This run uses the IHP SG13G2 PDK with a modified .lib file. The gates' delay, capacitance and power values were changed, so the results differ from those of the original IHP SG13G2. The other PDK files (.lef, .gds, wire RC) are unchanged.

<file path="src/rtl/mean_pkg.sv">
// Shared constants and width helpers for the pipelined mean tree.
package mean_pkg;

    localparam int ROUND_TRUNC   = 0;
    localparam int ROUND_HALF_UP = 1;

    // Width of a partial sum after k pairwise-add levels.
    function automatic int stage_w(input int wid, input int k);
        return wid + k;
    endfunction

    // Half of the divisor, added before the final shift for round-half-up.
    function automatic int round_ofs(input int n_log2);
        return (n_log2 > 0) ? (1 << (n_log2 - 1)) : 0;
    endfunction

endpackage

</file>
<file path="src/rtl/mean_add_stage.sv">
// One level of the adder tree: registered pairwise sums with a travelling valid bit.
module mean_add_stage
    import mean_pkg::*;
#(
    parameter int IN_W   = 16,
    parameter int NUM_IN = 8,
    parameter int SIGNED = 0
) (
    input  logic                                clk,
    input  logic                                rst,
    input  logic                                en,
    input  logic [NUM_IN*IN_W-1:0]              in_data,
    input  logic                                in_valid,
    output logic [(NUM_IN/2)*(IN_W+1)-1:0]      out_data,
    output logic                                out_valid
);

    localparam int NUM_OUT = NUM_IN / 2;
    localparam int OUT_W   = stage_w(IN_W, 1);

    logic [NUM_OUT*OUT_W-1:0] sum_d, sum_q;
    logic                     vld_d, vld_q;

    function automatic logic [OUT_W-1:0] ext(input logic [IN_W-1:0] x);
        return (SIGNED != 0) ? {x[IN_W-1], x} : {1'b0, x};
    endfunction

    always_comb begin
        sum_d = sum_q;
        vld_d = vld_q;
        if (en) begin
            vld_d = in_valid;
            for (int j = 0; j < NUM_OUT; j++) begin
                sum_d[j*OUT_W +: OUT_W] = ext(in_data[(2*j)*IN_W +: IN_W])
                                        + ext(in_data[(2*j+1)*IN_W +: IN_W]);
            end
        end
    end

    always_ff @(posedge clk or posedge rst) begin
        if (rst) begin
            sum_q <= '0;
            vld_q <= 1'b0;
        end else begin
            sum_q <= sum_d;
            vld_q <= vld_d;
        end
    end

    assign out_data  = sum_q;
    assign out_valid = vld_q;

endmodule

</file>
<file path="src/rtl/mean_tree_avg.sv">
// Pipelined mean of 2^N_LOG2 samples: adder tree, then a rounding/shift output stage.
module mean_tree_avg
    import mean_pkg::*;
#(
    parameter int WID    = 16,
    parameter int N_LOG2 = 3,
    parameter int SIGNED = 0,
    parameter int ROUND  = ROUND_TRUNC
) (
    input  logic                          clk,
    input  logic                          rst,
    input  logic [WID*(1<<N_LOG2)-1:0]    in_data,
    input  logic                          in_valid,
    output logic                          in_ready,
    output logic [WID-1:0]                out_mean,
    output logic                          out_valid,
    input  logic                          out_ready
);

    localparam int N  = 1 << N_LOG2;
    localparam int SW = stage_w(WID, N_LOG2);
    localparam int RW = SW + 1;

    logic              en;
    logic [N_LOG2:0]   vld_pipe;
    logic [SW-1:0]     final_sum;
    logic [RW-1:0]     sum_ext, sum_rnd;
    logic [WID-1:0]    mean_d, mean_q;
    logic              out_valid_d, out_valid_q;
    logic              unused_rnd;

    // A single enable freezes the whole pipe whenever the output is held.
    assign en       = !out_valid_q || out_ready;
    assign in_ready = en;
    assign vld_pipe[0] = in_valid;

    for (genvar k = 1; k <= N_LOG2; k++) begin : g_stage
        localparam int IW = stage_w(WID, k - 1);
        localparam int NI = N >> (k - 1);

        logic [NI*IW-1:0]          st_in;
        logic [(NI/2)*(IW+1)-1:0]  st_out;

        if (k == 1) begin : g_first
            assign st_in = in_data;
        end else begin : g_next
            assign st_in = g_stage[k-1].st_out;
        end

        mean_add_stage #(
            .IN_W   (IW),
            .NUM_IN (NI),
            .SIGNED (SIGNED)
        ) u_stage (
            .clk       (clk),
            .rst       (rst),
            .en        (en),
            .in_data   (st_in),
            .in_valid  (vld_pipe[k-1]),
            .out_data  (st_out),
            .out_valid (vld_pipe[k])
        );
    end

    assign final_sum = g_stage[N_LOG2].st_out;
    assign sum_ext   = (SIGNED != 0) ? {final_sum[SW-1], final_sum} : {1'b0, final_sum};
    assign sum_rnd   = sum_ext + ((ROUND == ROUND_HALF_UP) ? RW'(round_ofs(N_LOG2)) : RW'(0));

    // Taking bits [N_LOG2 +: WID] equals the shift truncated to WID bits; the
    // arithmetic/logical distinction only touches bits above that window.
    assign unused_rnd = ^{sum_rnd[RW-1], sum_rnd[N_LOG2-1:0]};

    always_comb begin
        mean_d      = mean_q;
        out_valid_d = out_valid_q;
        if (en) begin
            out_valid_d = vld_pipe[N_LOG2];
            mean_d      = sum_rnd[N_LOG2 +: WID];
        end
    end

    always_ff @(posedge clk or posedge rst) begin
        if (rst) begin
            mean_q      <= '0;
            out_valid_q <= 1'b0;
        end else begin
            mean_q      <= mean_d;
            out_valid_q <= out_valid_d;
        end
    end

    assign out_mean  = mean_q;
    assign out_valid = out_valid_q;

endmodule

</file>
<file path="config.mk">
export PLATFORM = ihp-sg13g2
export DESIGN_NAME = mean_tree_avg
export DESIGN_NICKNAME = d
export VERILOG_FILES = /design/src/rtl/mean_pkg.sv /design/src/rtl/mean_add_stage.sv /design/src/rtl/mean_tree_avg.sv
export SDC_FILE = /design/constraint.sdc
export NUM_CORES = 1
export LEC_CHECK = 0
export ABC_AREA = 1
export BUFFER_PORTS_ARGS = -buffer_cell sg13g2_buf_2
export CORE_MARGIN = 17
export CORE_UTILIZATION = 45
export DETAILED_ROUTE_END_ITERATION = 8
export GPL_TIMING_DRIVEN = 0
export HOLD_SLACK_MARGIN = 0.02
export LIB_FILES = /design/modified/sg13g2_stdcell_typ_1p20V_25C.lib
export PLACE_DENSITY = 0.74
export SLEW_MARGIN = 20
export SYNTH_ARGS = -nofsm -noshare
export SYNTH_HDL_FRONTEND = slang
export SYNTH_SLANG_ARGS = --single-unit
</file>
<file path="constraint.sdc">
create_clock -name clk -period 6.3 [get_ports clk]
set_input_delay 1.26 -clock clk [delete_from_list [all_inputs] [get_ports clk]]
set_output_delay 1.26 -clock clk [all_outputs]
set_load 0.02 [all_outputs]
</file>
<file path="ihp-sg13g2_excerpts/config.mk">
# From ihp-sg13g2/config.mk (excerpt)
# A value set with ?= is a default, which the design's own settings replace.
export DONT_USE_CELLS += \
sg13g2_lgcp_1 \
sg13g2_sighold \
sg13g2_slgcp_1 \
sg13g2_dfrbp_2
export CORE_MARGIN ?= 17.5
export PLACE_DENSITY ?= 0.65
export MIN_ROUTING_LAYER    ?= Metal2
export MAX_ROUTING_LAYER    ?= Metal5
</file>
<file path="ihp-sg13g2_excerpts/tech.lef">
# From ihp-sg13g2/lef/sg13g2_tech.lef (excerpt)
LAYER Metal2
  TYPE ROUTING ;
  DIRECTION VERTICAL ;
  PITCH 0.48 ;
  WIDTH 0.20 ;
END Metal2
LAYER Metal3
  TYPE ROUTING ;
  DIRECTION HORIZONTAL ;
  PITCH 0.42 ;
  WIDTH 0.20 ;
END Metal3
LAYER Metal4
  TYPE ROUTING ;
  DIRECTION VERTICAL ;
  PITCH 0.48 ;
  WIDTH 0.20 ;
END Metal4
LAYER Metal5
  TYPE ROUTING ;
  DIRECTION HORIZONTAL ;
  PITCH 0.42 ;
  WIDTH 0.20 ;
END Metal5
# From ihp-sg13g2/lef/sg13g2_stdcell.lef (excerpt)
SITE CoreSite
  CLASS CORE ;
  SIZE 0.48 BY 3.78 ;
END CoreSite
</file>
<file path="ihp-sg13g2_excerpts/setRC.tcl">
# From ihp-sg13g2/setRC.tcl (excerpt)
# kohm/um and pF/um, for estimates until the routed wires are extracted.
set_layer_rc -layer Metal2 -resistance 2.53519E-03 -capacitance 1.69121E-04
set_layer_rc -layer Metal3 -resistance 1.54329E-03 -capacitance 1.82832E-04
set_layer_rc -layer Metal4 -resistance 6.31424E-04 -capacitance 1.66454E-04
set_layer_rc -layer Metal5 -resistance 6.84051E-04 -capacitance 8.57431E-05
set_wire_rc -signal -resistance 2.07259E-03 -capacitance 1.73072E-04
set_wire_rc -clock -resistance 2.48603E-03 -capacitance 1.44812E-04
</file>
<file path="ihp-sg13g2_excerpts/modified/cells.lib">
/* modified .lib: these are not the original PDK's values */
/* An excerpt, not the whole library; the values are the modified ones that the flow read. Cells:
   for some kinds of gate, the type with the most total area after synthesis of the first run. Some
   cells of the worst setup path after layout of the first run are included. Delay tables are given
   for some arcs of that path, cut to the rows and columns near its slews and loads. The other
   tables are samples, cut to their first index points. Everything else is left out. */
/* /design/modified/sg13g2_stdcell_typ_1p20V_25C.lib (modified) */
library (sg13g2_stdcell_typ_1p20V_25C) {
  delay_model : table_lookup;
  capacitive_load_unit (1,pf);
  leakage_power_unit : "1pW";
  time_unit : "1ns";
  voltage_unit : "1V";
  nom_voltage : 1.2;
  power_lut_template (POWER_7x7ds1) {
    variable_1 : input_transition_time;
    variable_2 : total_output_net_capacitance;
  }
  lu_table_template (TIMING_DELAY_7x7ds1) {
    variable_1 : input_net_transition;
    variable_2 : total_output_net_capacitance;
  }
  power_lut_template (passive_POWER_7x1ds1) {
    variable_1 : input_transition_time;
  }
  cell (sg13g2_a21oi_1) {
    area : 9.072;
    cell_leakage_power : 149.965;
    pin (Y) {
      direction : "output";
      function : "!((A1*A2)+B1)";
      max_capacitance : 0.3;
      timing () {
        related_pin : "A1";
        timing_sense : negative_unate;
        timing_type : combinational;
        cell_rise (TIMING_DELAY_7x7ds1) {
          index_1 ("0.0186, 0.0966, 0.174");
          index_2 ("0.001, 0.0234");
          values ( \
            "0.0802164, 0.305582", \
            "0.124228, 0.361087", \
            "0.14832, 0.407753" \
          );
        }
      }
    }
    pin (A1) {
      direction : "input";
      capacitance : 0.00319476;
    }
    pin (A2) {
      direction : "input";
      capacitance : 0.00323246;
    }
    pin (B1) {
      direction : "input";
      capacitance : 0.00305099;
    }
  }
  cell (sg13g2_and2_1) {
    area : 9.072;
    cell_leakage_power : 145.867;
    pin (X) {
      direction : "output";
      function : "(A*B)";
      max_capacitance : 0.3;
      timing () {
        related_pin : "A";
        timing_sense : positive_unate;
        timing_type : combinational;
        cell_rise (TIMING_DELAY_7x7ds1) {
          index_1 ("0.0186, 0.0966");
          index_2 ("0.001, 0.0234, 0.039");
          values ( \
            "0.0828719, 0.168853, 0.223481", \
            "0.123109, 0.210306, 0.26484" \
          );
        }
      }
    }
    pin (A) {
      direction : "input";
      capacitance : 0.00251713;
    }
    pin (B) {
      direction : "input";
      capacitance : 0.00251076;
    }
  }
  cell (sg13g2_buf_1) {
    area : 7.2576;
    cell_leakage_power : 148.928;
    pin (X) {
      direction : "output";
      function : "A";
      max_capacitance : 0.3;
      timing () {
        related_pin : "A";
        timing_sense : positive_unate;
        timing_type : combinational;
        cell_rise (TIMING_DELAY_7x7ds1) {
          index_1 ("0.0186, 0.0966, 0.174, 0.3294");
          index_2 ("0.001, 0.0234, 0.039");
          values ( \
            "0.0685872, 0.159135, 0.21927", \
            "0.114505, 0.205935, 0.266167", \
            "0.143227, 0.235675, 0.295793", \
            "0.183413, 0.279732, 0.339737" \
          );
        }
      }
    }
    pin (A) {
      direction : "input";
      capacitance : 0.00172018;
    }
  }
  cell (sg13g2_buf_2) {
    area : 9.072;
    pin (X) {
      direction : "output";
      function : "A";
      max_capacitance : 0.6;
      timing () {
        related_pin : "A";
        timing_sense : positive_unate;
        timing_type : combinational;
        cell_rise (TIMING_DELAY_7x7ds1) {
          index_1 ("0.0186, 0.0966");
          index_2 ("0.001, 0.0468, 0.078");
          values ( \
            "0.0773743, 0.174159, 0.234554", \
            "0.129042, 0.227318, 0.287647" \
          );
        }
      }
    }
    pin (A) {
      direction : "input";
      capacitance : 0.00199064;
    }
  }
  cell (sg13g2_dfrbpq_1) {
    area : 48.9888;
    cell_leakage_power : 648.355;
    pin (Q) {
      direction : "output";
      function : "IQ";
      max_capacitance : 0.3;
      timing () {
        related_pin : "CLK";
        timing_sense : non_unate;
        timing_type : rising_edge;
        cell_rise (TIMING_DELAY_7x7ds1) {
          index_1 ("0.0186, 0.0966, 0.174");
          index_2 ("0.001, 0.0234, 0.039");
          values ( \
            "0.212584, 0.301316, 0.360226", \
            "0.263681, 0.353195, 0.412262", \
            "0.298591, 0.38794, 0.446993" \
          );
        }
      }
    }
    pin (CLK) {
      direction : "input";
      capacitance : 0.00229883;
      internal_power () {
        rise_power (passive_POWER_7x1ds1) {
          index_1 ("0.0186, 0.0966");
          values ( \
            "0.0100526, 0.00970106" \
          );
        }
      }
    }
    pin (D) {
      direction : "input";
      capacitance : 0.00117828;
    }
    pin (RESET_B) {
      direction : "input";
      capacitance : 0.00422193;
    }
    ff (IQ,IQN) {
      clear : "RESET_B'";
      clocked_on : "CLK";
      next_state : "D";
    }
  }
  cell (sg13g2_inv_1) {
    area : 5.4432;
    cell_leakage_power : 64.8933;
    pin (Y) {
      direction : "output";
      function : "!(A)";
      max_capacitance : 0.3;
      timing () {
        related_pin : "A";
        timing_sense : negative_unate;
        timing_type : combinational;
        cell_fall (TIMING_DELAY_7x7ds1) {
          index_1 ("0.0186, 0.0966");
          index_2 ("0.001, 0.0234");
          values ( \
            "0.0256501, 0.0930712", \
            "0.0511926, 0.152027" \
          );
        }
      }
    }
    pin (A) {
      direction : "input";
      capacitance : 0.00246601;
    }
  }
  cell (sg13g2_mux2_1) {
    area : 18.144;
    cell_leakage_power : 226.632;
    pin (X) {
      direction : "output";
      function : "(!S*A0)+(S*A1)";
      max_capacitance : 0.3;
      timing () {
        related_pin : "A0";
        timing_sense : positive_unate;
        timing_type : combinational;
        cell_rise (TIMING_DELAY_7x7ds1) {
          index_1 ("0.0186, 0.0966, 0.174");
          index_2 ("0.001, 0.0234, 0.039");
          values ( \
            "0.107312, 0.203237, 0.263532", \
            "0.155551, 0.251927, 0.312353", \
            "0.188377, 0.285966, 0.346587" \
          );
        }
      }
    }
    pin (A0) {
      direction : "input";
      capacitance : 0.00311422;
    }
    pin (A1) {
      direction : "input";
      capacitance : 0.00323076;
    }
    pin (S) {
      direction : "input";
      capacitance : 0.00565635;
    }
  }
  cell (sg13g2_nand2_1) {
    area : 7.2576;
    cell_leakage_power : 83.683;
    pin (Y) {
      direction : "output";
      function : "!(A*B)";
      max_capacitance : 0.3;
      timing () {
        related_pin : "A";
        timing_sense : negative_unate;
        timing_type : combinational;
        cell_rise (TIMING_DELAY_7x7ds1) {
          index_1 ("0.0186, 0.0966");
          index_2 ("0.001, 0.0234");
          values ( \
            "0.0265801, 0.101627", \
            "0.0511356, 0.15153" \
          );
        }
      }
    }
    pin (A) {
      direction : "input";
      capacitance : 0.00271277;
    }
    pin (B) {
      direction : "input";
      capacitance : 0.00279943;
    }
  }
  cell (sg13g2_nor2_1) {
    area : 7.2576;
    cell_leakage_power : 129.361;
    pin (Y) {
      direction : "output";
      function : "!(A+B)";
      max_capacitance : 0.3;
      timing () {
        related_pin : "A";
        timing_sense : negative_unate;
        timing_type : combinational;
        cell_rise (TIMING_DELAY_7x7ds1) {
          index_1 ("0.0186, 0.0966, 0.174");
          index_2 ("0.001, 0.0234, 0.039");
          values ( \
            "0.0398505, 0.164271, 0.249561", \
            "0.0623301, 0.193838, 0.279415", \
            "0.0745446, 0.219636, 0.306305" \
          );
        }
      }
      internal_power () {
        related_pin : "B";
        rise_power (POWER_7x7ds1) {
          index_1 ("0.0186, 0.0966");
          index_2 ("0.001, 0.0234");
          values ( \
            "0.00210409, 0.00249764", \
            "0.00202551, 0.00225905" \
          );
        }
      }
    }
    pin (A) {
      direction : "input";
      capacitance : 0.00276702;
    }
    pin (B) {
      direction : "input";
      capacitance : 0.00265634;
    }
  }
  cell (sg13g2_o21ai_1) {
    area : 9.072;
    cell_leakage_power : 174.763;
    pin (Y) {
      direction : "output";
      function : "!((A1+A2)*B1)";
      max_capacitance : 0.3;
      timing () {
        related_pin : "A1";
        timing_sense : negative_unate;
        timing_type : combinational;
        cell_rise (TIMING_DELAY_7x7ds1) {
          index_1 ("0.0186, 0.0966, 0.174");
          index_2 ("0.001, 0.0234");
          values ( \
            "0.0621626, 0.207973", \
            "0.0886739, 0.23811", \
            "0.105912, 0.263901" \
          );
        }
      }
      internal_power () {
        related_pin : "B1";
        rise_power (POWER_7x7ds1) {
          index_1 ("0.0186, 0.0966, 0.174");
          index_2 ("0.001, 0.0234");
          values ( \
            "0.0012946, 0.00168719", \
            "0.00117737, 0.00150676", \
            "0.00129071, 0.00139619" \
          );
        }
      }
    }
    pin (A1) {
      direction : "input";
      capacitance : 0.00246123;
    }
    pin (A2) {
      direction : "input";
      capacitance : 0.00243864;
    }
    pin (B1) {
      direction : "input";
      capacitance : 0.00234303;
    }
  }
  cell (sg13g2_or2_1) {
    area : 9.072;
    cell_leakage_power : 122.938;
    pin (X) {
      direction : "output";
      function : "(A+B)";
      max_capacitance : 0.3;
      timing () {
        related_pin : "A";
        timing_sense : positive_unate;
        timing_type : combinational;
        cell_rise (TIMING_DELAY_7x7ds1) {
          index_1 ("0.0186, 0.0966, 0.174");
          index_2 ("0.001, 0.0234, 0.039");
          values ( \
            "0.0873684, 0.189629, 0.25695", \
            "0.144972, 0.248043, 0.315447", \
            "0.18212, 0.286539, 0.353879" \
          );
        }
      }
    }
    pin (A) {
      direction : "input";
      capacitance : 0.00274031;
    }
    pin (B) {
      direction : "input";
      capacitance : 0.0025498;
    }
  }
  cell (sg13g2_xnor2_1) {
    area : 14.5152;
    cell_leakage_power : 259.04;
    pin (Y) {
      direction : "output";
      function : "!(A^B)";
      max_capacitance : 0.3;
      timing () {
        related_pin : "A";
        timing_sense : non_unate;
        timing_type : combinational;
        cell_rise (TIMING_DELAY_7x7ds1) {
          index_1 ("0.0186, 0.0966, 0.174");
          index_2 ("0.001, 0.0234, 0.039");
          values ( \
            "0.0598357, 0.205057, 0.303982", \
            "0.0901316, 0.240441, 0.339767", \
            "0.108952, 0.271004, 0.371187" \
          );
        }
      }
    }
    pin (A) {
      direction : "input";
      capacitance : 0.00545314;
    }
    pin (B) {
      direction : "input";
      capacitance : 0.00493566;
    }
  }
}
</file>
(results with the modified .lib)
* Use of the excerpt's cells after synthesis of the first run
** Cells by type
- dfrbpq_1 :: count 140, total area 6858.4 um^2
- nor2_1 :: count 242, total area 1756.3 um^2
- o21ai_1 :: count 171, total area 1551.3 um^2
- nand2_1 :: count 160, total area 1161.2 um^2
- xnor2_1 :: count 55, total area 798.3 um^2
- inv_1 :: count 107, total area 582.4 um^2
- and2_1 :: count 35, total area 317.5 um^2
- buf_1 :: count 30, total area 217.7 um^2
- mux2_1 :: count 12, total area 217.7 um^2
- a21oi_1 :: count 22, total area 199.6 um^2
- buf_2 :: count 1, total area 9.1 um^2
- or2_1 :: count 1, total area 9.1 um^2
- other types (16) :: count 309, total area 3685.0 um^2
- total :: count 1285, total area 17363.8 um^2

* Worst setup path after layout of the first run, arc by arc
Extracted parasitics: loads include the wires, and delays are computed at the effective capacitance, not at the whole load.
** Launch
- Path kind :: input to output
- Arrival at the input port :: 1.2600 ns
** Arc by arc
- buf_2 :: pins A->X, edge in and out rise->rise, wire delay to the input 0.0000 ns, slew at the input 0.0001 ns, load 0.0034 pF, cell delay 0.0701 ns
- inv_1 :: pins A->Y, edge in and out rise->fall, wire delay to the input 0.0000 ns, slew at the input 0.0254 ns, load 0.0032 pF, cell delay 0.0348 ns
- nand2_1 :: pins A->Y, edge in and out fall->rise, wire delay to the input 0.0000 ns, slew at the input 0.0225 ns, load 0.0028 pF, cell delay 0.0339 ns
- buf_1 :: pins A->X, edge in and out rise->rise, wire delay to the input 0.0000 ns, slew at the input 0.0328 ns, load 0.0152 pF, cell delay 0.1344 ns
- buf_1 :: pins A->X, edge in and out rise->rise, wire delay to the input 0.0001 ns, slew at the input 0.0965 ns, load 0.0377 pF, cell delay 0.2604 ns
- buf_1 :: pins A->X, edge in and out rise->rise, wire delay to the input 0.0002 ns, slew at the input 0.2198 ns, load 0.0110 pF, cell delay 0.1970 ns
- buf_2 :: pins A->X, edge in and out rise->rise, wire delay to the input 0.0001 ns, slew at the input 0.0803 ns, load 0.0286 pF, cell delay 0.1768 ns
** At the end point
- Data arrival time :: 2.1687 ns
- Data required time :: 5.0400 ns
- Path slack :: 2.8713 ns

(results with the modified .lib)
==> key figures, run 1 <==
Die
  – Row count: 51
  – Die Y: 230 um
  – CORE AREA: 37,800 um2
  – Initial Utilization: 46.0%
  – IO Count: 150
  – Die Area: 53,100 um2
  – Tapcells inserted: 0
  – Die Wd: 230 um

Cells and area
  – NumNets Final: 1,669
  – Register area: 6860 um2
  – Area used by multi-input combinational logic: 9650 um2
  – Antenna diodes: 0
  – Share of layout cells above drive strength 1: 22.8%
  – Fill cells: 2,202
  – Area delta synth->final: 19.0%

Power and ir drop
  – LEAKAGE: 1.16 uW
  – P_int: 2990 uW
  – Comb pwr share: 35.0%
  – Worst vdd rail ir drop: 6.94 mV
  – Switching power total: 1300 uW
  – Power Density: 208 nW/um2
  – Sw frac: 30.3%
  – Part of the power in registers: 40.7%
  – Clock group share of total power: 24.3%

Setup path
  – Critical path class: primary input to primary output
  – CP arrival: 2.17 ns
  – Crit-path cells: buf_2, inv_1, nand2_1, buf_1, buf_1, buf_1, buf_2
  – Reg-to-Reg End: g_stage[1].u_stage.out_data[29]
  – Reg2reg setup slack: 3.78 ns
  – Critical R2R Launch: out_valid
  – CP most frequent cell: buf_1
  – Worst Setup Start Kind: primary input
  – Worst-path cell with the longest stage delay: buf_1
  – CP Capture Type: primary output
  – CP Max Fanout: 8
  – Req. time, crit path: 5.04 ns
  – Crit path largest cell delay: 0.26 ns
  – Worst r2r path cells: 10

Timing
  – Min Tclk post-route: 3.43 ns
  – TNS Setup: 0 ns
  – Final worst path period share: 54.4%
  – Final setup viols: 0
  – Final Max Tran Viols: 0
  – Hold_ws: 0.367 ns
  – Pin slew with the least headroom to its limit: 0.428 ns
  – Max-fanout violation count: 1
  – Achievable frequency: 292 MHz
  – Final Hold Viols: 0
  – Setup Skew: 0.00681 ns
  – Rel. slew slack: 82.9%
  – RSZ-0062 raised after global routing: no

Detailed routing
  – Routed Metal2 length: 19,100 um
  – Routed WL: 36,100 um
  – Vias per cell: 5.69
  – Drc violations: 0
  – Antenna viol nets, final: 0
  – Drt pass-1 iters: 5
  – Drt wl/cell: 23.4 um
  – Routed wl Metal3: 16,000 um
  – Initial DRC Count: 340
  – Routed via count: 8,809
  – DR WL Metal4: 1050 um

Synthesis
  – Mapped Nets: 1,417
  – Distinct cells, synth: 28
  – Synth area leader: dfrbpq_1
  – Synth Instances: 1,285
  – Top FF cell, synth: dfrbpq_1
  – Synth top area share: 39.5%
  – Most common cell in the netlist: nor2_1
  – Post-synth top cells: nor2_1, o21ai_1, nand2_1
  – Post-synthesis sequential area ratio: 39.5%
  – Largest cells by area after synthesis: dfrbpq_1, nor2_1, o21ai_1
  – Flops & latches, synth: 140
  – Mean post-synth cell area: 13.5 um2
  – Syn. warnings: 1
  – Synth Cell Area: 17,400 um2

Global route
  – Total track usage: 9.01%
  – Initial antenna violation count: 0
  – Vias in the first global route: 8,928
  – Total gr overflow: 0
  – Metal2 usage: 22.3%
  – Metal3 global-route usage: 14.4%
  – Metal4 Use GR: 0.155%
  – Most Used Layer, Global Route: Metal2
  – Largest net degree at the start of global routing: 17
  – First-pass GRT wire length: 56,800 um

Clock tree
  – CTS Buffer Depth: 3
  – Reg clk slew, reported paths: 0.03 ns
  – CTS tree: done
  – H-tree depth: 5
  – CTS-repair resized insts: 0
  – Worst skew pair latency: 0.49 ns
  – TritonCTS Buffers: 49
  – Post-CTS Hold Fix Bufs: 0
  – Post-CTS setup buffers: 0
  – CTS sink cnt: 140
  – Root Driver: buf_8

Place
  – GPL Wtd Cong: 0.551
  – PortBufs: 149
  – Post-DP HPWL: 29,800 um

Job
  – Max-cap violations: 0

Worst hold path
  – Hold depth: 2
  – HP Start: out_mean[3]
  – Worst min-delay path class: flop to flop
  – Hold EP: out_mean[3]

Outcome
  – Status: complete, but fails checks
  – Failing checks: max-fanout violations
[how the worst max path moves through the flow]
stage	slack, ns	cells past startpoint	from	endpoint
floorplan	2.04	1	rst	g_stage[1].u_stage.out_data[0]
global placement	0.75	2	rst	g_stage[1].u_stage.out_data[34]
detailed placement	2.58	12	out_ready	g_stage[2].u_stage.out_data[29]
CTS	2.81	7	out_ready	in_ready
global route	2.73	7	out_ready	in_ready
finish	2.87	7	out_ready	in_ready
[state kept, by name (all words and copies together) (netlist names)]
register and cells:
g_stage.u_stage.out_data 120, out_mean 16, g_stage.u_stage.out_valid 3, out_valid 1
[layout by cell type, fill, tap and decap left out, drive strengths merged]
master and count:
xor2 30, nor3 85, a21oi 22, o21ai 171, or2 1, a22oi 1
inv 120, a21o 4, dfrbpq 140, nand3 2, buf 283, nor2 282
nand3b 12, nor2b 95, xnor2 55, and2 35, nand2b 27, nand2 170
mux2 12
[metrics by stage]
step / utilization, % / std cells / power [uW] / area (um2) / setup slack [ns]
finish: 54.7 / 1547 / 4290 / 20700 / 2.87
floorplan: - / 1285 / 2800 / 17400 / 2.04
global route: 54.7 / 1547 / 4560 / 20700 / 2.73
CTS: 54.7 / 1547 / 4300 / 20700 / 2.81
global placement: 49.6 / 1434 / 3170 / 18700 / 0.752
detailed placement: 50.6 / 1486 / 3250 / 19100 / 2.58
[critical path, delay by kind of cell]
kind | cells | cell delay (ns)
AND/OR/NAND/NOR | 1 | 0.03
buffers and inverters | 6 | 0.87
[cell type report]
| class | count | share of cell area [%] |
|---|---|---|
| buffer | 33 | 1.28 |
| clock inverter | 12 | 0.316 |
| inverter | 108 | 2.85 |
| multi-input combinational | 1004 | 46.7 |
| clock buffer | 49 | 7.28 |
| sequential | 140 | 33.2 |
| timing repair buffer | 201 | 8.37 |
[routing by layer]
metal | vias to the layer above | part of all wire [%]
Metal1 | 4715 | -
Metal2 | 3930 | 53
Metal3 | 164 | 44
Metal4 | 0 | 2.9
Metal5 | - | 0
[power groups by stage]
stage               clock, uW  sequential, uW  combinational, uW
floorplan                   0            1750               1050
global placement            0            1770               1410
detailed placement          0            1760               1490
CTS                      1050            1750               1500
global route             1090            1780               1680
finish                   1040            1750               1500
[cells by family after synthesis]
kind of cell | share of synthesized area [%]
AND/OR/NAND/NOR | 36.8
AO/OA/AOI/OAI | 10.4
buffers and inverters | 4.92
flip-flops | 39.5
XOR/XNOR | 7.11
multiplexers | 1.25
Power figures use the tool's default switching activity.
==> run 2: changes to the inputs <==
Clock period 6.3 ns to 3.45 ns, I/O delays scaled along.
(results with the modified .lib)
==> run 2 against run 1 <==
  * The run still ends with max-fanout violations unresolved
  * Worst hold slack better by 0.0033 ns
  * Routed wire length up 0.78%
  * First-iteration DRC count up 19%
  * Critical endpoint is now g_stage[2].u_stage.out_data[29]
  * Highest routed layer unchanged
==> key figures, run 2 (synthesized netlist as in run 1, its figures left out) <==
Outcome
  – Status: complete, but fails checks
  – Failing checks: max-fanout violations

Clock tree
  – CTS Buffer Depth: 3 (unchanged)
  – Post-CTS setup buffers: 0 (unchanged)
  – Worst skew pair latency: 0.49 ns (about the same)
  – CTS-repair resized insts: 0 (unchanged)
  – Reg clk slew, reported paths: 0.03 ns (about the same)
  – H-tree depth: 5 (unchanged)
  – Post-CTS Hold Fix Bufs: 0 (unchanged)
  – CTS sink cnt: 140 (unchanged)
  – CTS tree: done
  – Root Driver: buf_8
  – TritonCTS Buffers: 49 (unchanged)

Detailed routing
  – Drc violations: 0 (unchanged)
  – Initial DRC Count: 405 (+19%)
  – Routed via count: 8,689 (-1.4%)
  – Drt pass-1 iters: 4 (-1)
  – Vias per cell: 5.62 (-1.4%)
  – Routed WL: 36,400 um (+0.78%)
  – Drt wl/cell: 23.5 um (+0.78%)
  – Antenna viol nets, final: 0 (unchanged)

Global route
  – Initial antenna violation count: 0 (unchanged)
  – Total gr overflow: 0 (unchanged)
  – First-pass GRT wire length: 57,200 um (+0.73%)
  – Vias in the first global route: 8,964 (+0.40%)
  – Largest net degree at the start of global routing: 17 (unchanged)
  – Total track usage: 9.10% (+0.089 points)

Place
  – GPL Wtd Cong: 0.552 (about the same)
  – PortBufs: 149 (unchanged)
  – Post-DP HPWL: 30,000 um (+0.64%)
  – Placed insts: 1,486 (unchanged)

Setup path
  – Crit path largest cell delay: 0.36 ns (+0.10 ns)
  – Crit-path cells: buf_2, inv_1, nand2_1, buf_1, buf_1, inv_1, buf_1, buf_1, buf_1, buf_1, nand2_1, o21ai_1
  – Worst Setup Start Kind: primary input
  – CP Capture Type: flop
  – Crit path from: out_ready
  – Critical R2R Launch: out_valid
  – Worst path top cell family by delay: buffers and inverters
  – Bufs and invs on worst path: 9 (+3)
  – Worst-path cell with the longest stage delay: buf_1
  – CP arrival: 2.92 ns (+0.75 ns)
  – CP most frequent cell: buf_1
  – Req. time, crit path: 3.75 ns (-1.29 ns)
  – CP Max Fanout: 8 (unchanged)
  – Critical path class: primary input to flop

Worst hold path
  – HP Start: out_mean[6]
  – Worst min-delay path class: flop to flop

Cells and area
  – Fill cells: 2,176 (-1.2%)
  – Share of layout cells above drive strength 1: 22.9% (+0.065 points)
  – NumNets Final: 1,669 (unchanged)
  – Non-Filler Instances: 1,547 (unchanged)
  – Antenna diodes: 0 (unchanged)
  – Commonest non-fill, non-tap cell in the layout: nor2_1
  – Max reg flops: 120 (unchanged)
  – Area delta synth->final: 19.0% (about the same)
  – Most frequent cells in the layout: nor2_1, o21ai_1, nand2_1, buf_2, dfrbpq_1

Timing
  – Max-fanout violation count: 1 (unchanged)
  – Min Tclk post-route: 2.62 ns
  – Final setup viols: 0 (unchanged)
  – Final Hold Viols: 0 (unchanged)
  – Achievable frequency: 382 MHz
  – RSZ-0062 raised after global routing: no
  – Rel. slew slack: 84.7% (+1.8 points)
  – Hold_ws: 0.370 ns (+0.00327 ns)
  – Final Max Tran Viols: 0 (unchanged)
  – Setup Skew: 0.00841 ns (+0.00161 ns)
  – Final worst path period share: 75.9%
  – Pin slew with the least headroom to its limit: 0.383 ns (-0.0449 ns)
  – TNS Setup: 0 ns (unchanged)

Power and ir drop
  – Worst vdd rail ir drop: 7.86 mV (+13%)
  – LEAKAGE: 1.16 uW (+0.24%)
  – Power Density: 379 nW/um2 (+82%)

Die
  – Die Area: 53,100 um2 (unchanged)
  – Initial Utilization: 46.0% (unchanged)
  – CORE AREA: 37,800 um2 (unchanged)
  – Die Y: 230 um (unchanged)
  – Row count: 51 (unchanged)
  – Tapcells inserted: 0 (unchanged)
  – Die Wd: 230 um (unchanged)
  – IO Count: 150 (unchanged)

Job
  – Max-cap violations: 0 (unchanged)
## run 2: area by class of cell
cell class / count / area (um2) / area share (%)
clock inverter: 12 / 65.3 / 0.316
multi-input combinational: 1004 / 9650 / 46.7
buffer: 33 / 265 / 1.28
clock buffer: 49 / 1500 / 7.28
timing repair buffer: 201 / 1730 / 8.37
inverter: 108 / 591 / 2.86
sequential: 140 / 6860 / 33.2
## run 2: worst reg2reg max path, delay by kind of cell (launching register included)
family / cells / stage delay [ns]
AOI/OAI and AO/OA: 1 / 0.05
buffers and inverters: 7 / 1.89
DFF: 1 / 0.24
and+or+nand+nor: 2 / 0.19
## run 2: where the power goes
group	internal, uW	switching, uW
sequential	2920	277
combinational	1150	1580
clock	1390	508
total	5460	2360
## run 2: worst paths after layout
| path | cells after the start | end | slack, ns |
|---|---|---|---|
| worst min register to register | 2 | out_mean[6] | 0.37 |
| min in group asynchronous | 4 | out_mean[14] | 0.89 |
| worst max register to register | 10 | g_stage[2].u_stage.out_data[29] | 0.90 |
| worst max-delay path | 12 | g_stage[2].u_stage.out_data[29] | 0.83 |
| max in group asynchronous | 6 | g_stage[1].u_stage.out_data[24] | 1.86 |
| worst min-delay path | 2 | out_mean[6] | 0.37 |
## run 2: metal layers
metal | vias to the layer above | wire (um) | global-route usage (%)
Metal1 | 4716 | - | -
Metal2 | 3851 | 19700 | 22.5
Metal3 | 122 | 15800 | 14.4
Metal4 | 0 | 869 | 0.399
Metal5 | - | 0 | 0
## run 2: through the flow
stage	utilization (%)	area (um2)	setup WS (ns)	total power, uW
floorplan	-	17400	1.08	5100
global placement	49.6	18700	0.358	5770
detailed placement	50.6	19100	0.270	5920
CTS	54.7	20700	0.773	7850
global route	54.7	20700	0.552	8320
finish	54.7	20700	0.831	7830
==> run 3: changes to the inputs <==
Settings changed: PLACE_DENSITY 0.74 to 0.76.
Clock period 3.45 ns to 2.25 ns, I/O delays scaled along.
(results with the modified .lib)
==> run 3 against run 2 <==
  * The flow still finishes with violations (max-fanout violations)
  * Sequential share of layout area shrank 0.090 points
  * Routed wire length shrank 1.8%
  * Via count shrank 0.64%
  * Flip-flop and latch count is the same
  * Critical endpoint is now g_stage[1].u_stage.out_data[36]
==> key figures, run 3 (synthesized netlist as in run 1, its figures left out) <==
Job
  – Max-cap violations: 0 (unchanged)

Place
  – Post-DP HPWL: 29,500 um (-1.6%)
  – PortBufs: 149 (unchanged)
  – GPL Wtd Cong: 0.545 (-1.2%)

Worst hold path
  – Hold depth: 3 (+1)
  – HP Start: in_valid
  – Hold EP: g_stage[1].u_stage.out_valid
  – Worst min-delay path class: primary input to flop

Setup path
  – Worst path depth: 10 (-2)
  – Crit path largest cell delay: 0.25 ns (-0.11 ns)
  – Critical R2R Launch: out_valid
  – Req. time, crit path: 2.57 ns (-1.18 ns)
  – Bufs and invs on worst path: 7 (-2)
  – CP most frequent cell: buf_2
  – Worst path top cell family by delay: buffers and inverters
  – CP Capture Type: flop
  – Crit-path cells: nand2_1, buf_1, buf_2, inv_2, buf_2, buf_4, buf_1, buf_2, nand2_1, o21ai_1
  – Worst-path cell with the longest stage delay: dfrbpq_1
  – Reg-to-Reg End: g_stage[1].u_stage.out_data[36]
  – Worst r2r path cells: 10 (unchanged)
  – Critical path class: flop to flop
  – CP Max Fanout: 8 (unchanged)
  – Worst Setup Start Kind: flop
  – Reg2reg setup slack: 0.25 ns (-0.65 ns)
  – CP arrival: 2.31 ns (-0.61 ns)

Timing
  – Hold_ws: 0.187 ns (-0.183 ns)
  – Max-fanout violation count: 1 (unchanged)
  – Min Tclk post-route: 2.00 ns
  – Final worst path period share: 88.8%
  – Rel. slew slack: 83.0% (-1.7 points)
  – Pin slew with the least headroom to its limit: 0.425 ns (+0.0423 ns)
  – RSZ-0062 raised after global routing: no
  – Final setup viols: 0 (unchanged)
  – Setup Skew: 0.0226 ns (+0.0142 ns)
  – Achievable frequency: 500 MHz
  – Final Max Tran Viols: 0 (unchanged)
  – Final Hold Viols: 0 (unchanged)

Die
  – Row count: 51 (unchanged)
  – IO Count: 150 (unchanged)
  – Die Y: 230 um (unchanged)
  – Die Area: 53,100 um2 (unchanged)
  – CORE AREA: 37,800 um2 (unchanged)
  – Initial Utilization: 46.0% (unchanged)
  – Tapcells inserted: 0 (unchanged)
  – Die Wd: 230 um (unchanged)

Detailed routing
  – Initial DRC Count: 428 (+5.7%)
  – Vias per cell: 5.58 (-0.64%)
  – Routed via count: 8,633 (-0.64%)
  – Routed WL: 35,800 um (-1.8%)
  – Antenna viol nets, final: 0 (unchanged)
  – Drt wl/cell: 23.1 um (-1.8%)
  – Drc violations: 0 (unchanged)
  – Drt pass-1 iters: 4 (unchanged)

Power and ir drop
  – Worst vdd rail ir drop: 10.5 mV (+33%)
  – Power Density: 579 nW/um2 (+53%)
  – LEAKAGE: 1.16 uW (+0.27%)
  – Total power: 12,000 uW (+53%)

Global route
  – Largest net degree at the start of global routing: 17 (unchanged)
  – Total gr overflow: 0 (unchanged)
  – Initial antenna violation count: 0 (unchanged)
  – First-pass GRT wire length: 56,000 um (-2.2%)
  – Vias in the first global route: 8,811 (-1.7%)
  – Total track usage: 8.91% (-0.19 points)

Cells and area
  – Area delta synth->final: 19.3%
  – NumNets Final: 1,669 (unchanged)
  – Max reg flops: 120 (unchanged)
  – Antenna diodes: 0 (unchanged)
  – Post-layout util: 54.9% (+0.15 points)
  – Commonest non-fill, non-tap cell in the layout: nor2_1
  – Most frequent cells in the layout: nor2_1, o21ai_1, nand2_1, buf_2, dfrbpq_1
  – Fill cells: 2,142 (-1.6%)
  – Share of layout cells above drive strength 1: 23.9% (+1.0 points)

Clock tree
  – Post-CTS setup buffers: 0 (unchanged)
  – Reg clk slew, reported paths: 0.03 ns (about the same)
  – TritonCTS Buffers: 49 (unchanged)
  – CTS sink cnt: 140 (unchanged)
  – CTS tree: done
  – Root Driver: buf_8
  – CTS Buffer Depth: 3 (unchanged)
  – Worst skew pair latency: 0.50 ns (about the same)
  – H-tree depth: 5 (unchanged)

Outcome
  – Failing checks: max-fanout violations
  – Status: complete, but fails checks
[run 3: changes by cell type in the layout (fill, tap and decap cells not counted)]
| cell | before | now |
|---|---|---|
| buf_1 | 82 | 67 |
| buf_4 | 1 | 6 |
| inv_1 | 118 | 117 |
| inv_2 | 2 | 3 |
| buf_2 | 150 | 160 |
[run 3: how the worst max path moves through the flow]
stage | startpoint | endpoint | slack [ns]
after CTS | out_valid | g_stage[3].u_stage.out_data[3] | 0.02
final | out_valid | g_stage[1].u_stage.out_data[36] | 0.25
after floorplan | rst | g_stage[1].u_stage.out_data[0] | 0.12
after global placement | rst | g_stage[1].u_stage.out_data[35] | -0.59
after detailed placement | out_ready | g_stage[1].u_stage.out_data[0] | -0.70
after global routing | out_valid | g_stage[1].u_stage.out_data[19] | 0.05
[run 3: power breakdown]
group	switching, uW	internal (uW)
Sequential	426	4470
Clock	774	2140
Combinational	2390	1790
Total	3590	8400
[run 3: metrics by stage]
stage | area (um2) | setup WS [ns] | TNS (ns) | std cells
final | 20700 | 0.251 | 0 | 1547
after global routing | 20700 | 0.0513 | 0 | 1547
after CTS | 20700 | 0.0209 | 0 | 1547
after detailed placement | 19100 | -0.702 | -37.60 | 1486
after global placement | 18700 | -0.592 | -82.25 | 1434
after floorplan | 17400 | 0.125 | 0 | 1285
[run 3: worst min-delay path: cells and delay by family]
kind	cells	cell delay (ns)
AO/OA/AOI/OAI	1	0.04
AND/OR/NAND/NOR	1	0.04
buffers and inverters	1	0.09
[run 3: final cells by class]
class / count / area, um2 / share of cell area (%)
plain buffers: 33 / 270 / 1.30
inverters: 108 / 593 / 2.86
clock buffers: 49 / 1500 / 7.26
repair buffers: 201 / 1780 / 8.58
flip-flops and latches: 140 / 6860 / 33.1
multi-input cells: 1004 / 9650 / 46.6
clock inverters: 12 / 65.3 / 0.315
[run 3: per-layer routing]
layer / track usage (%) / routed length (um) / vias up
Metal5: 0 / 0 / -
Metal4: 0.0489 / 781 / 0
Metal3: 14.5 / 15700 / 123
Metal2: 21.9 / 19300 / 3789
Metal1: - / - / 4721
[run 3: timing repair]
action	4_1_cts	5_1_grt
endpoints found under the setup margin	63	62
gates resized for setup	10	11
hold buffers	0	0
